[src/rtl/inst_fetch_if.sv]
// rtl/inst_fetch_if.sv - handshake/bus bundle between instruction fetch and its host
interface inst_fetch_if #(
    parameter int INST_CAP = 5,
    parameter int INST_LEN = 17
);
    localparam int PC_W = $clog2(INST_CAP) + 1;

    logic                start;
    logic [PC_W-1:0]     prog_len;
    logic                ld_en;
    logic [PC_W-1:0]     ld_addr;
    logic [INST_LEN-1:0] ld_data;
    logic                redirect;
    logic [PC_W-1:0]     redirect_pc;
    logic [INST_LEN-1:0] inst;
    logic [PC_W-1:0]     inst_pc;
    logic                inst_valid;
    logic                inst_ready;
    logic                busy;
    logic                done;

    modport master (
        output start, prog_len, ld_en, ld_addr, ld_data, redirect, redirect_pc, inst_ready,
        input  inst, inst_pc, inst_valid, busy, done
    );

    modport slave (
        input  start, prog_len, ld_en, ld_addr, ld_data, redirect, redirect_pc, inst_ready,
        output inst, inst_pc, inst_valid, busy, done
    );
endinterface

[src/rtl/inst_fetch.sv]
// rtl/inst_fetch.sv - instruction fetch: small instruction RAM, run FSM, redirect and backpressure
module inst_fetch #(
    parameter int INST_CAP = 5,
    parameter int INST_LEN = 17
) (
    input  logic         clk,
    input  logic         rstn,
    inst_fetch_if.slave  bus
);
    localparam int PC_W = $clog2(INST_CAP) + 1;
    localparam int AW   = (INST_CAP > 1) ? $clog2(INST_CAP) : 1;
    localparam logic [PC_W-1:0] CAP_PC = PC_W'(INST_CAP);

    typedef enum logic [1:0] {IDLE, RUN, DONE} state_t;

    state_t              state;
    logic [PC_W-1:0]     pc;
    logic [PC_W-1:0]     limit;
    logic [INST_LEN-1:0] mem [INST_CAP];
    logic [INST_LEN-1:0] inst_q;
    logic [PC_W-1:0]     inst_pc_q;
    logic                inst_valid_q;
    logic                busy_q;
    logic                done_q;
    logic                update;

    assign update         = !inst_valid_q || bus.inst_ready;
    assign bus.inst       = inst_q;
    assign bus.inst_pc    = inst_pc_q;
    assign bus.inst_valid = inst_valid_q;
    assign bus.busy       = busy_q;
    assign bus.done       = done_q;

    // No reset on the array: program contents survive a reset.
    always_ff @(posedge clk) begin
        if (bus.ld_en && (bus.ld_addr < CAP_PC))
            mem[bus.ld_addr[AW-1:0]] <= bus.ld_data;
    end

    always_ff @(posedge clk or negedge rstn) begin
        if (!rstn) begin
            state        <= IDLE;
            pc           <= '0;
            limit        <= '0;
            inst_q       <= '0;
            inst_pc_q    <= '0;
            inst_valid_q <= 1'b0;
            busy_q       <= 1'b0;
            done_q       <= 1'b0;
        end else begin
            case (state)
                IDLE: begin
                    done_q <= 1'b0;
                    if (bus.start) begin
                        pc     <= '0;
                        limit  <= (bus.prog_len > CAP_PC) ? CAP_PC : bus.prog_len;
                        busy_q <= 1'b1;
                        state  <= RUN;
                    end
                end
                RUN: begin
                    if (bus.redirect) begin
                        // Out-of-range targets park pc at limit so the next cycle ends the run.
                        inst_valid_q <= 1'b0;
                        pc <= (bus.redirect_pc >= limit) ? limit : bus.redirect_pc;
                    end else if (update) begin
                        if (pc < limit) begin
                            inst_q       <= mem[pc[AW-1:0]];
                            inst_pc_q    <= pc;
                            inst_valid_q <= 1'b1;
                            pc           <= pc + PC_W'(1);
                        end else begin
                            inst_valid_q <= 1'b0;
                            busy_q       <= 1'b0;
                            done_q       <= 1'b1;
                            state        <= DONE;
                        end
                    end
                end
                DONE: begin
                    done_q <= 1'b0;
                    state  <= IDLE;
                end
                default: begin
                    busy_q <= 1'b0;
                    done_q <= 1'b0;
                    state  <= IDLE;
                end
            endcase
        end
    end
endmodule
[src/flat_wrapper.sv]
// flat-port wrapper written by rule: the top's interface ports become plain ports
module inst_fetch_flat 
#(
    parameter int INST_CAP = 5,
    parameter int INST_LEN = 17
)
  (clk, rstn, bus_start, bus_prog_len, bus_ld_en, bus_ld_addr, bus_ld_data, bus_redirect, bus_redirect_pc, bus_inst_ready, bus_inst, bus_inst_pc, bus_inst_valid, bus_busy, bus_done);
  inst_fetch_if #(.INST_CAP(INST_CAP), .INST_LEN(INST_LEN)) bus_i ();
  input  logic clk;
  input  logic rstn;
  input wire logic [$bits(bus_i.start)-1:0] bus_start;
  input wire logic [$bits(bus_i.prog_len)-1:0] bus_prog_len;
  input wire logic [$bits(bus_i.ld_en)-1:0] bus_ld_en;
  input wire logic [$bits(bus_i.ld_addr)-1:0] bus_ld_addr;
  input wire logic [$bits(bus_i.ld_data)-1:0] bus_ld_data;
  input wire logic [$bits(bus_i.redirect)-1:0] bus_redirect;
  input wire logic [$bits(bus_i.redirect_pc)-1:0] bus_redirect_pc;
  input wire logic [$bits(bus_i.inst_ready)-1:0] bus_inst_ready;
  output wire logic [$bits(bus_i.inst)-1:0] bus_inst;
  output wire logic [$bits(bus_i.inst_pc)-1:0] bus_inst_pc;
  output wire logic [$bits(bus_i.inst_valid)-1:0] bus_inst_valid;
  output wire logic [$bits(bus_i.busy)-1:0] bus_busy;
  output wire logic [$bits(bus_i.done)-1:0] bus_done;
  assign bus_i.start = bus_start;
  assign bus_i.prog_len = bus_prog_len;
  assign bus_i.ld_en = bus_ld_en;
  assign bus_i.ld_addr = bus_ld_addr;
  assign bus_i.ld_data = bus_ld_data;
  assign bus_i.redirect = bus_redirect;
  assign bus_i.redirect_pc = bus_redirect_pc;
  assign bus_i.inst_ready = bus_inst_ready;
  assign bus_inst = bus_i.inst;
  assign bus_inst_pc = bus_i.inst_pc;
  assign bus_inst_valid = bus_i.inst_valid;
  assign bus_busy = bus_i.busy;
  assign bus_done = bus_i.done;
  inst_fetch #(.INST_CAP(INST_CAP), .INST_LEN(INST_LEN)) u_core (.clk(clk), .rstn(rstn), .bus(bus_i));
endmodule
[config.mk]
export PLATFORM = asap7
export DESIGN_NAME = inst_fetch_flat
export DESIGN_NICKNAME = d
export VERILOG_FILES = /design/src/rtl/inst_fetch_if.sv /design/src/rtl/inst_fetch.sv /design/src/flat_wrapper.sv
export SDC_FILE = /design/constraint.sdc
export NUM_CORES = 1
export LEC_CHECK = 0
export BUFFER_PORTS_ARGS = -buffer_cell BUFx4_ASAP7_75t_R
export CORE_MARGIN = 1.5
export CORE_UTILIZATION = 40
export CORNER = WC
export DETAILED_ROUTE_END_ITERATION = 10
export PLACE_DENSITY = 0.61
export SLEW_MARGIN = 40
export SYNTH_ARGS = -nofsm -noshare
export SYNTH_HDL_FRONTEND = slang
export SYNTH_SLANG_ARGS = --single-unit
[constraint.sdc]
# times in ps, capacitances in fF
create_clock -name clk -period 820 [get_ports clk]
set_input_delay 82 -clock clk [delete_from_list [all_inputs] [get_ports clk]]
set_output_delay 82 -clock clk [all_outputs]
set_load 1 [all_outputs]
==> reports/results.ini, run 1 <==
[flow_run]
maxCapViolations=0

[placement]
post_dp_cell_area_um2=88.3
dp_cells=759
gp_congestion=0.538
port_buffers=58
hpwl_mm=1.06

[detailed_routing]
dr.pass1.iters=4
via_count=5238
viasPerCell=6.59
wire_per_inst_um=1.93
drc=0
ant_nets=0
wl_m3_um=692
drt_iter0_markers=119
m4_length_um=96
wirelength_mm=1.54
drt-m2-wl_um=705

[timing]
rsz0062_at_grt=no
fmax_ghz=1.80
hold_viol=0
hold_slack_ps=13.9
post-route-period-util_pct=67.6
slew-limit-headroom_pct=45.6
tightest_slew_ps=174
setup_tns_ps=0
layout_min_cycle_time_ps=555
slew_violations=0
worst_clock_skew_ps=8.33
setup_violations=0

[finish]
num_antenna_cells=0
instances_no_fill=795
drive_gt1_share_pct=43.4
n_fill_cell=987
syn_to_final_growth_pct=17.9
fin_nets=715
final_cell_mix=OA21x2 (93), NAND2x1 (90), DFFHQNx1 (85)
stdcell_area_um2=94.2
final_core_util_pct=48.5
final_common_cell=OA21x2

[clock_tree]
clk_latency_ps=122
path_clk_slew_ps=21
cts-buffers-inserted=17
cts_sinks=118
cts_tree=done
cts-root-buf=BUFx4
cts_buffer_depth=2
htree_levels=4

[die]
dieArea_um2=293
io-pin-count=59
dieHeight_um=17.1
core_area_um2=194
initial_core_util_pct=41.2
num_rows=51
die_w_um=17.1

[setup_path]
crit_arrival_ps=643
start_kind=register
crit_required_ps=908
critPathTopFamily=buffers and inverters
crit_top_cell=BUFx3
cp_slowest_cell=DFFASRHQNx1
crit_fanout=24
crit_path_max_incr_delay_ps=114
path_buf_inv=3
worstPathCellList=BUFx3 -> BUFx3 -> BUFx2 -> AND2x2 -> AO21x1 -> OR2x2 -> OA211x2 -> AOI21x1 -> AO21x2
crit_type=reg2reg
worstSetupEndpointType=register

[power_and_ir_drop]
leakage_nw=1060
powerDensity_nw_per_um2=6580
ir_worst_vdd_mv=1.70

[synthesis]
ys_seq_area_share_pct=46.7
avgSynthCellArea_um2=0.136
synth_cell_types=30
syn_inst=587
yosys_warnings=1
syn_area_um2=79.9
ys_ff_latch=118

[outcome]
outcome=completed

[grt]
grt_max_degree=38
grt_usage_pct=6.52
first_global_vias=4919
grt_pass1_wl_mm=2.51
overflow=0

[min_path]
min_path_type=in2reg

-- power breakdown --
group	switching (mW)	internal (mW)	leakage [nW]	total (mW)
Combinational	0.102	0.138	587	0.240
Sequential	0.0276	0.194	359	0.222
Clock	0.0530	0.104	112	0.157
-- metrics by stage --
step	setup slack [ps]	total power, mW
3_3_place_gp	257	0.464
4_1_cts	264	0.625
3_5_place_dp	270	0.468
6_report	265	0.620
5_1_grt	248	0.644
2_1_floorplan	408	0.424
-- layout make-up --
cell class                      instances  area [µm²]  area share, %
Inverter                               39        1.76           1.87
Tie cell                               33        1.44           1.53
Tap cell                              102        2.97           3.16
Multi-Input combinational cell        388        37.2           39.5
Clock buffer                           27        5.23           5.56
Timing Repair Buffer                   83        7.93           8.42
Sequential cell                       118        37.3           39.6
Clock inverter                          5       0.335          0.356
-- worst register-to-register path, delay by kind of cell (launching register included) --
kind	cells	stage delay [ps]
DFF	1	114
and+or+nand+nor	2	89
buffers and inverters	3	167
AOI/OAI and AO/OA	4	153
-- Yosys cell counts, drive strengths merged --
cell type  number  area share (%)
AND2           38             4.2
AND3            2            0.22
AO21           60             6.8
AO22            1            0.16
AO221           1            0.18
AO32            2            0.29
AOI21          20             2.9
AOI211          1            0.22
BUF            41             4.5
DFFASRHQN      33              16
DFFHQN         85              31
INV            39             2.2
NAND2          90             9.9
NAND3           1            0.20
NOR2           22             2.4
OA21           93              12
OA211          21             3.1
OA31            1            0.27
OAI21           1            0.15
OR2            20             2.2
OR3            11             1.2
OR4             2            0.26
TIEHI           1           0.055
XNOR2           1            0.20
-- routing by layer --
metal,part of all wire [%],global-route usage (%),up-vias
M4,6.3,1.78,40
M6,0,0,0
M3,45,11.8,216
M2,46,16.3,2889
M1,-,-,2093
M7,0,0,-
M5,2.6,2.13,0
-- worst paths after layout --
path                                             startpoint                               to  slack, ps  depth (start not counted)
worst max-delay path               u_core.pc[1]$_DFFE_PN0P_   u_core.bus.inst[3]$_DFFE_PN0P_        265                          9
worst min-delay path                         bus_ld_data[3]       u_core.mem[3][3]$_DFFE_PP_         14                          2
worst max register to register     u_core.pc[1]$_DFFE_PN0P_   u_core.bus.inst[3]$_DFFE_PN0P_        265                          9
worst min register to register  u_core.bus.done$_DFFE_PN0P_      u_core.bus.done$_DFFE_PN0P_         85                          1
max in group asynchronous                              rstn  u_core.bus.inst[10]$_DFFE_PN0P_        745                          3
min in group asynchronous                              rstn   u_core.bus.inst[3]$_DFFE_PN0P_         24                          3
-- flip-flops by register name, summed over array words and instances (netlist names) --
name,flops
u_core.pc,4
u_core.bus.inst_pc,4
u_core.bus.busy,1
u_core.state,2
u_core.mem,85
u_core.limit,3
u_core.bus.inst_valid,1
u_core.bus.inst,17
u_core.bus.done,1
-- cells by family (layout without fill, tap and decap cells) --
group,after synthesis,count (layout),synth area share [%]
AO/OA/AOI/OAI,201,201,25.9
XOR/XNOR,1,1,0.201
buffers and inverters,80,154,6.66
flip-flops,118,118,46.7
other,1,33,0.0548
AND/OR/NAND/NOR,186,186,20.5
-- repair_timing --
| item | CTS | global route |
|---|---|---|
| hold buffers | 1 | 3 |
| setup buffers | 0 | 0 |
| hold endpoints to repair | 33 | 7 |
| endpoints found under the setup margin | 0 | 0 |
| resized for setup | 0 | 0 |
No activity file was read; power rests on OpenSTA's default activity.
==> run 2, diff against run 1 <==
==> constraint.sdc (replaced) <==
# times in ps, capacitances in fF
create_clock -name clk -period 550 [get_ports clk]
set_input_delay 55 -clock clk [delete_from_list [all_inputs] [get_ports clk]]
set_output_delay 55 -clock clk [all_outputs]
set_load 1 [all_outputs]
==> run 2 against run 1 <==
Effect of this change: core utilization is 0.44 points higher; clock power grew 39%; routed wire length is 1.8% higher; via count grew 1.1%.
==> reports/results.ini, run 2 (synthesis gave the netlist of run 1 again) <==
[clock_tree]
cts_buffer_depth=2  ; unchanged
cts_sinks=118  ; unchanged
cts_setup_buffers=0  ; unchanged
cts_tree=done
path_clk_slew_ps=21  ; about the same
htree_levels=4  ; unchanged
clk_latency_ps=121  ; about the same
cts-root-buf=BUFx4
cts_resized=0  ; unchanged
cts-buffers-inserted=17  ; unchanged

[setup_path]
worstSetupEndpointType=register
r2r-end=u_core.bus.inst[1]$_DFFE_PN0P_
r2r-start=u_core.pc[1]$_DFFE_PN0P_
worst-r2r-cell-count=7  ; -2
crit_type=reg2reg
start_kind=register
crit_required_ps=636  ; -272 ps
crit_end=u_core.bus.inst[1]$_DFFE_PN0P_
reg2reg_slack_ps=91  ; -174 ps
crit_start=u_core.pc[1]$_DFFE_PN0P_
crit_arrival_ps=545  ; -97 ps
crit_fanout=18  ; -25%

[detailed_routing]
drc=0  ; unchanged
wirelength_mm=1.56  ; +1.8%
via_count=5296  ; +1.1%
dr.pass1.iters=2  ; -2
drt_iter0_markers=116  ; -2.5%
viasPerCell=6.54  ; -0.77%
wire_per_inst_um=1.93  ; about the same
ant_nets=0  ; unchanged

[grt]
first_global_vias=4964  ; +0.91%
grt_usage_pct=6.65  ; +0.13 points
grt_pass1_wl_mm=2.55  ; +1.7%
overflow=0  ; unchanged
grt_max_degree=42  ; +11%

[finish]
drive_gt1_share_pct=44.6  ; +1.2 points
num_antenna_cells=0  ; unchanged
syn_to_final_growth_pct=19.0
final_common_cell=OA21x2
largest_reg_flops=85  ; unchanged
fin_nets=731  ; +2.2%
final_cell_mix=OA21x2 (93), NAND2x1 (90), DFFHQNx1 (85)

[outcome]
outcome=completed

[timing]
fmax_ghz=2.18  ; +21%
hold_slack_ps=10.7  ; -3.19 ps
layout_min_cycle_time_ps=459  ; -95.5 ps
post-route-period-util_pct=83.5  ; +16 points
tightest_slew_ps=177  ; +2.44 ps
worst_clock_skew_ps=7.45  ; -0.876 ps
hold_viol=0  ; unchanged
rsz0062_at_grt=no
setup_tns_ps=0  ; unchanged
setup_violations=0  ; unchanged
slew-limit-headroom_pct=44.8  ; -0.76 points
slew_violations=0  ; unchanged

[die]
dieArea_um2=293  ; unchanged
die_w_um=17.1  ; unchanged
initial_core_util_pct=41.2  ; unchanged
dieHeight_um=17.1  ; unchanged
io-pin-count=59  ; unchanged
num_rows=51  ; unchanged
core_area_um2=194  ; unchanged

[power_and_ir_drop]
combPwrFrac_pct=39.5  ; +0.7 points
powerDensity_nw_per_um2=9560  ; +45%
ir_worst_vdd_mv=2.24  ; +31%
p_switching_mw=0.270  ; +48%
power.internal_mw=0.639  ; +46%
seq_power_share_pct=36.5  ; +0.6 points
leakage_nw=1070  ; +0.79%
p_clk_share_pct=23.9  ; -1.5 points
switching_share_pct=29.7  ; +0.18 points

[placement]
port_buffers=58  ; unchanged
hpwl_mm=1.04  ; -1.3%
gp_congestion=0.543  ; +1.0%

[min_path]
min_path_type=in2async

[flow_run]
maxCapViolations=0  ; unchanged

==> run 2: worst min path at each step <==
stage / depth (start not counted) / to / slack [ps]
floorplan: 0 / u_core.bus.busy$_DFFE_PN0P_ / 27
global placement: 1 / u_core.bus.done$_DFFE_PN0P_ / 86
detailed placement: 1 / u_core.pc[3]$_DFFE_PN0P_ / 88
CTS: 4 / u_core.bus.inst_valid$_DFFE_PN0P_ / 9
global route: 3 / u_core.mem[4][0]$_DFFE_PP_ / 5
finish: 3 / u_core.bus.inst[3]$_DFFE_PN0P_ / 11
==> run 2: layer usage <==
layer	GRT usage (%)	vias to the layer above	wire length, µm
M6	0	0	0
M4	1.95	38	94
M1	-	2124	-
M7	0	-	0
M3	11.8	203	687
M2	16.9	2931	742
M5	2.02	0	39
==> run 2: worst max-delay path, stage by stage (launching register included) <==
cell and delay (ps):
DFFASRHQNx1 114, BUFx2 74, AND2x2 48, AO21x1 32, OR2x2 34, OA211x2 55, AOI21x1 24, AO21x2 37
==> run 2: layout make-up <==
type	instances	area, µm²
Fill cell	984	99.0
Sequential cell	118	37.3
Multi-Input combinational cell	388	37.2
Timing Repair Buffer	99	9.32
Clock buffer	30	5.00
Tap cell	102	2.97
Inverter	39	1.74
Tie cell	33	1.44
Clock inverter	1	0.0729
==> run 2: timing repair <==
action | 4_1_cts | 5_1_grt
hold buffers | 24 | 0
endpoints found under the setup margin | 0 | 0
endpoints found under the hold margin | 120 | 0
==> run 2: power groups by stage <==
stage	logic (mW)	registers (mW)	clock network (mW)
2_1_floorplan	0.301	0.332	0
3_3_place_gp	0.356	0.337	0
3_5_place_dp	0.358	0.337	0
4_1_cts	0.362	0.332	0.220
5_1_grt	0.380	0.336	0.228
6_report	0.360	0.332	0.218
==> run 2: stage by stage <==
| stage | utilization (%) | worst slack, ps | cells | total power [mW] | cell area (µm²) |
|---|---|---|---|---|---|
| 5_1_grt | 49.0 | 79.3 | 810 | 0.943 | 95.1 |
| 6_report | 49.0 | 90.9 | 810 | 0.909 | 95.1 |
| 3_5_place_dp | 45.4 | 99.6 | 753 | 0.696 | 88.0 |
| 3_3_place_gp | 45.4 | 102 | 753 | 0.693 | 88.0 |
| 2_1_floorplan | - | 138 | 619 | 0.632 | 81.3 |
| 4_1_cts | 48.9 | 93.9 | 808 | 0.915 | 94.9 |
==> run 3, diff against run 2 <==
==> constraint.sdc (replaced) <==
# times in ps, capacitances in fF
create_clock -name clk -period 440 [get_ports clk]
set_input_delay 44 -clock clk [delete_from_list [all_inputs] [get_ports clk]]
set_output_delay 44 -clock clk [all_outputs]
set_load 1 [all_outputs]
==> run 3 against run 2 <==
Effect of this change: clock-buffer cell count is the same; final cell count grew 2.5%; clock skew grew 0.074 ps; sequential power grew 24%; non-clock buffer count grew 20; power grew 26%; routed wire length grew 0.26%; global-route usage shrank 0.077 points; flip-flop and latch count is the same; register-to-register slack lost 73 ps; combinational power grew 29%; sequential share of layout area shrank 0.65 points.
==> reports/results.ini, run 3 (synthesis gave the netlist of run 1 again) <==
[detailed_routing]
m4_length_um=122  ; +30%
drt-m2-wl_um=717  ; -3.4%
drt_iter0_markers=67  ; -42%
viasPerCell=6.53  ; -0.14%
ant_nets=0  ; unchanged
drc=0  ; unchanged
dr.pass1.iters=3  ; +1
wire_per_inst_um=1.89  ; -2.2%
wl_m3_um=691  ; +0.58%
via_count=5419  ; +2.3%
wirelength_mm=1.57  ; +0.26%

[clock_tree]
cts_buffer_depth=2  ; unchanged
cts-buffers-inserted=17  ; unchanged
cts-root-buf=BUFx4
clk_latency_ps=121  ; about the same
cts_sinks=118  ; unchanged
path_clk_slew_ps=21  ; about the same
cts_tree=done
htree_levels=4  ; unchanged

[timing]
setup_tns_ps=0  ; unchanged
fmax_ghz=2.37  ; +8.9%
layout_min_cycle_time_ps=422  ; -37.3 ps
hold_slack_ps=0.168  ; -10.6 ps
rsz0062_at_grt=no
setup_violations=0  ; unchanged
worst_slack_ps=18.2  ; -72.7 ps
tightest_slew_ps=169  ; -7.77 ps
hold_viol=0  ; unchanged
slew_violations=0  ; unchanged
slew-limit-headroom_pct=47.2  ; +2.4 points
post-route-period-util_pct=95.9  ; +12 points
worst_clock_skew_ps=7.53  ; +0.0737 ps

[die]
core_area_um2=194  ; unchanged
initial_core_util_pct=41.2  ; unchanged
io-pin-count=59  ; unchanged
die_w_um=17.1  ; unchanged
dieHeight_um=17.1  ; unchanged
num_rows=51  ; unchanged
dieArea_um2=293  ; unchanged

[setup_path]
worstPathCellList=INVx1 -> OA211x2 -> OA211x2 -> AND3x1 -> BUFx5 -> NOR2x1 -> AO21x2
crit_top_cell=OA211x2
start_kind=register
worstSetupEndpointType=register
crit_required_ps=527  ; -109 ps
crit_path_max_incr_delay_ps=99  ; -16 ps
crit_arrival_ps=508  ; -37 ps
cp_slowest_cell=DFFASRHQNx1
crit_type=reg2reg
crit_fanout=20  ; +2

[finish]
syn_to_final_growth_pct=21.0
num_antenna_cells=0  ; unchanged
fin_nets=751  ; +2.7%
drive_gt1_share_pct=46.2  ; +1.5 points
final_cell_mix=OA21x2 (93), NAND2x1 (90), DFFHQNx1 (85)
final_core_util_pct=49.8  ; +0.82 points
largest_reg_flops=85  ; unchanged
final_common_cell=OA21x2

[flow_run]
maxCapViolations=0  ; unchanged

[placement]
hpwl_mm=1.03  ; -0.87%
port_buffers=58  ; unchanged
place_ws_ps=5.54  ; -94.1 ps
gp_congestion=0.530  ; -2.4%

[power_and_ir_drop]
switching_share_pct=29.4  ; -0.25 points
ir_worst_vdd_mv=3.15  ; +41%
leakage_nw=1090  ; +2.1%
power_mw=1.15  ; +26%
seq_power_share_pct=35.8  ; -0.7 points
power.internal_mw=0.809  ; +27%
powerDensity_nw_per_um2=11900  ; +24%
p_clk_share_pct=23.6  ; -0.3 points
p_switching_mw=0.337  ; +25%
combPwrFrac_pct=40.5  ; +1.0 points

[outcome]
outcome=completed

[grt]
grt_max_degree=35  ; -17%
overflow=0  ; unchanged
grt_pass1_wl_mm=2.54  ; -0.43%
grt_usage_pct=6.57  ; -0.077 points
first_global_vias=5001  ; +0.75%

[min_path]
min_path_type=in2async

run 3: cell types whose count changed in the layout (fill, tap and decap cells not counted), sizes merged:
cell / delta
BUF: +20
run 3: power by group through the flow:
stage | clock network (mW) | registers [mW] | logic [mW]
4_1_cts | 0.274 | 0.414 | 0.465
3_5_place_dp | 0 | 0.420 | 0.459
3_3_place_gp | 0 | 0.419 | 0.455
5_1_grt | 0.282 | 0.416 | 0.492
2_1_floorplan | 0 | 0.414 | 0.376
6_report | 0.271 | 0.411 | 0.465
run 3: critical path, delay by kind of cell, from the launching register on:
kind	cells	cell delay, ps
DFF	1	99
and+or+nand+nor	2	59
AOI/OAI and AO/OA	3	143
buffers and inverters	2	83
run 3: final cells by class:
cell class	count	area [µm²]
repair buffers	119	10.9
clock inverters	1	0.0729
fillers	1001	97.4
well taps	102	2.97
tie cells	33	1.44
multi-input cells	388	37.2
flip-flops and latches	118	37.3
inverters	39	1.74
clock buffers	30	5.00
run 3: stage by stage:
| stage | cell area (µm²) | instances |
|---|---|---|
| finish | 96.7 | 830 |
| global route | 96.7 | 830 |
| CTS | 96.0 | 821 |
| detailed placement | 88.5 | 758 |
| global placement | 88.5 | 758 |
| floorplan | 81.3 | 619 |
run 3: final timing paths:
kind / cells after the start / start / to / slack [ps]
min in group clk: 3 / bus_ld_data[16] / u_core.mem[4][16]$_DFFE_PP_ / 6
setup / recovery: 7 / u_core.limit[0]$_DFFE_PN0P_ / u_core.bus.inst[3]$_DFFE_PN0P_ / 18
hold / removal: 3 / rstn / u_core.bus.inst[2]$_DFFE_PN0P_ / 0.2
setup reg to reg: 7 / u_core.limit[0]$_DFFE_PN0P_ / u_core.bus.inst[3]$_DFFE_PN0P_ / 18
hold reg to reg: 1 / u_core.bus.inst_pc[3]$_DFFE_PN0P_ / u_core.bus.inst_pc[3]$_DFFE_PN0P_ / 87
max in group asynchronous: 3 / rstn / u_core.bus.inst[10]$_DFFE_PN0P_ / 387
run 3: routing by layer:
| metal | part of all wire, % | track usage [%] |
|---|---|---|
| M7 | 0 | 0 |
| M6 | 0 | 0 |
| M5 | 2.3 | 1.82 |
| M4 | 7.8 | 2.09 |
| M3 | 44 | 11.6 |
| M2 | 46 | 16.7 |
run 3: repair_timing:
item / in CTS / in global routing
resized for setup: 1 / 0
endpoints found under the hold margin: 123 / 32
setup buffers: 0 / 1
endpoints found under the setup margin: 1 / 12
hold buffers: 32 / 8
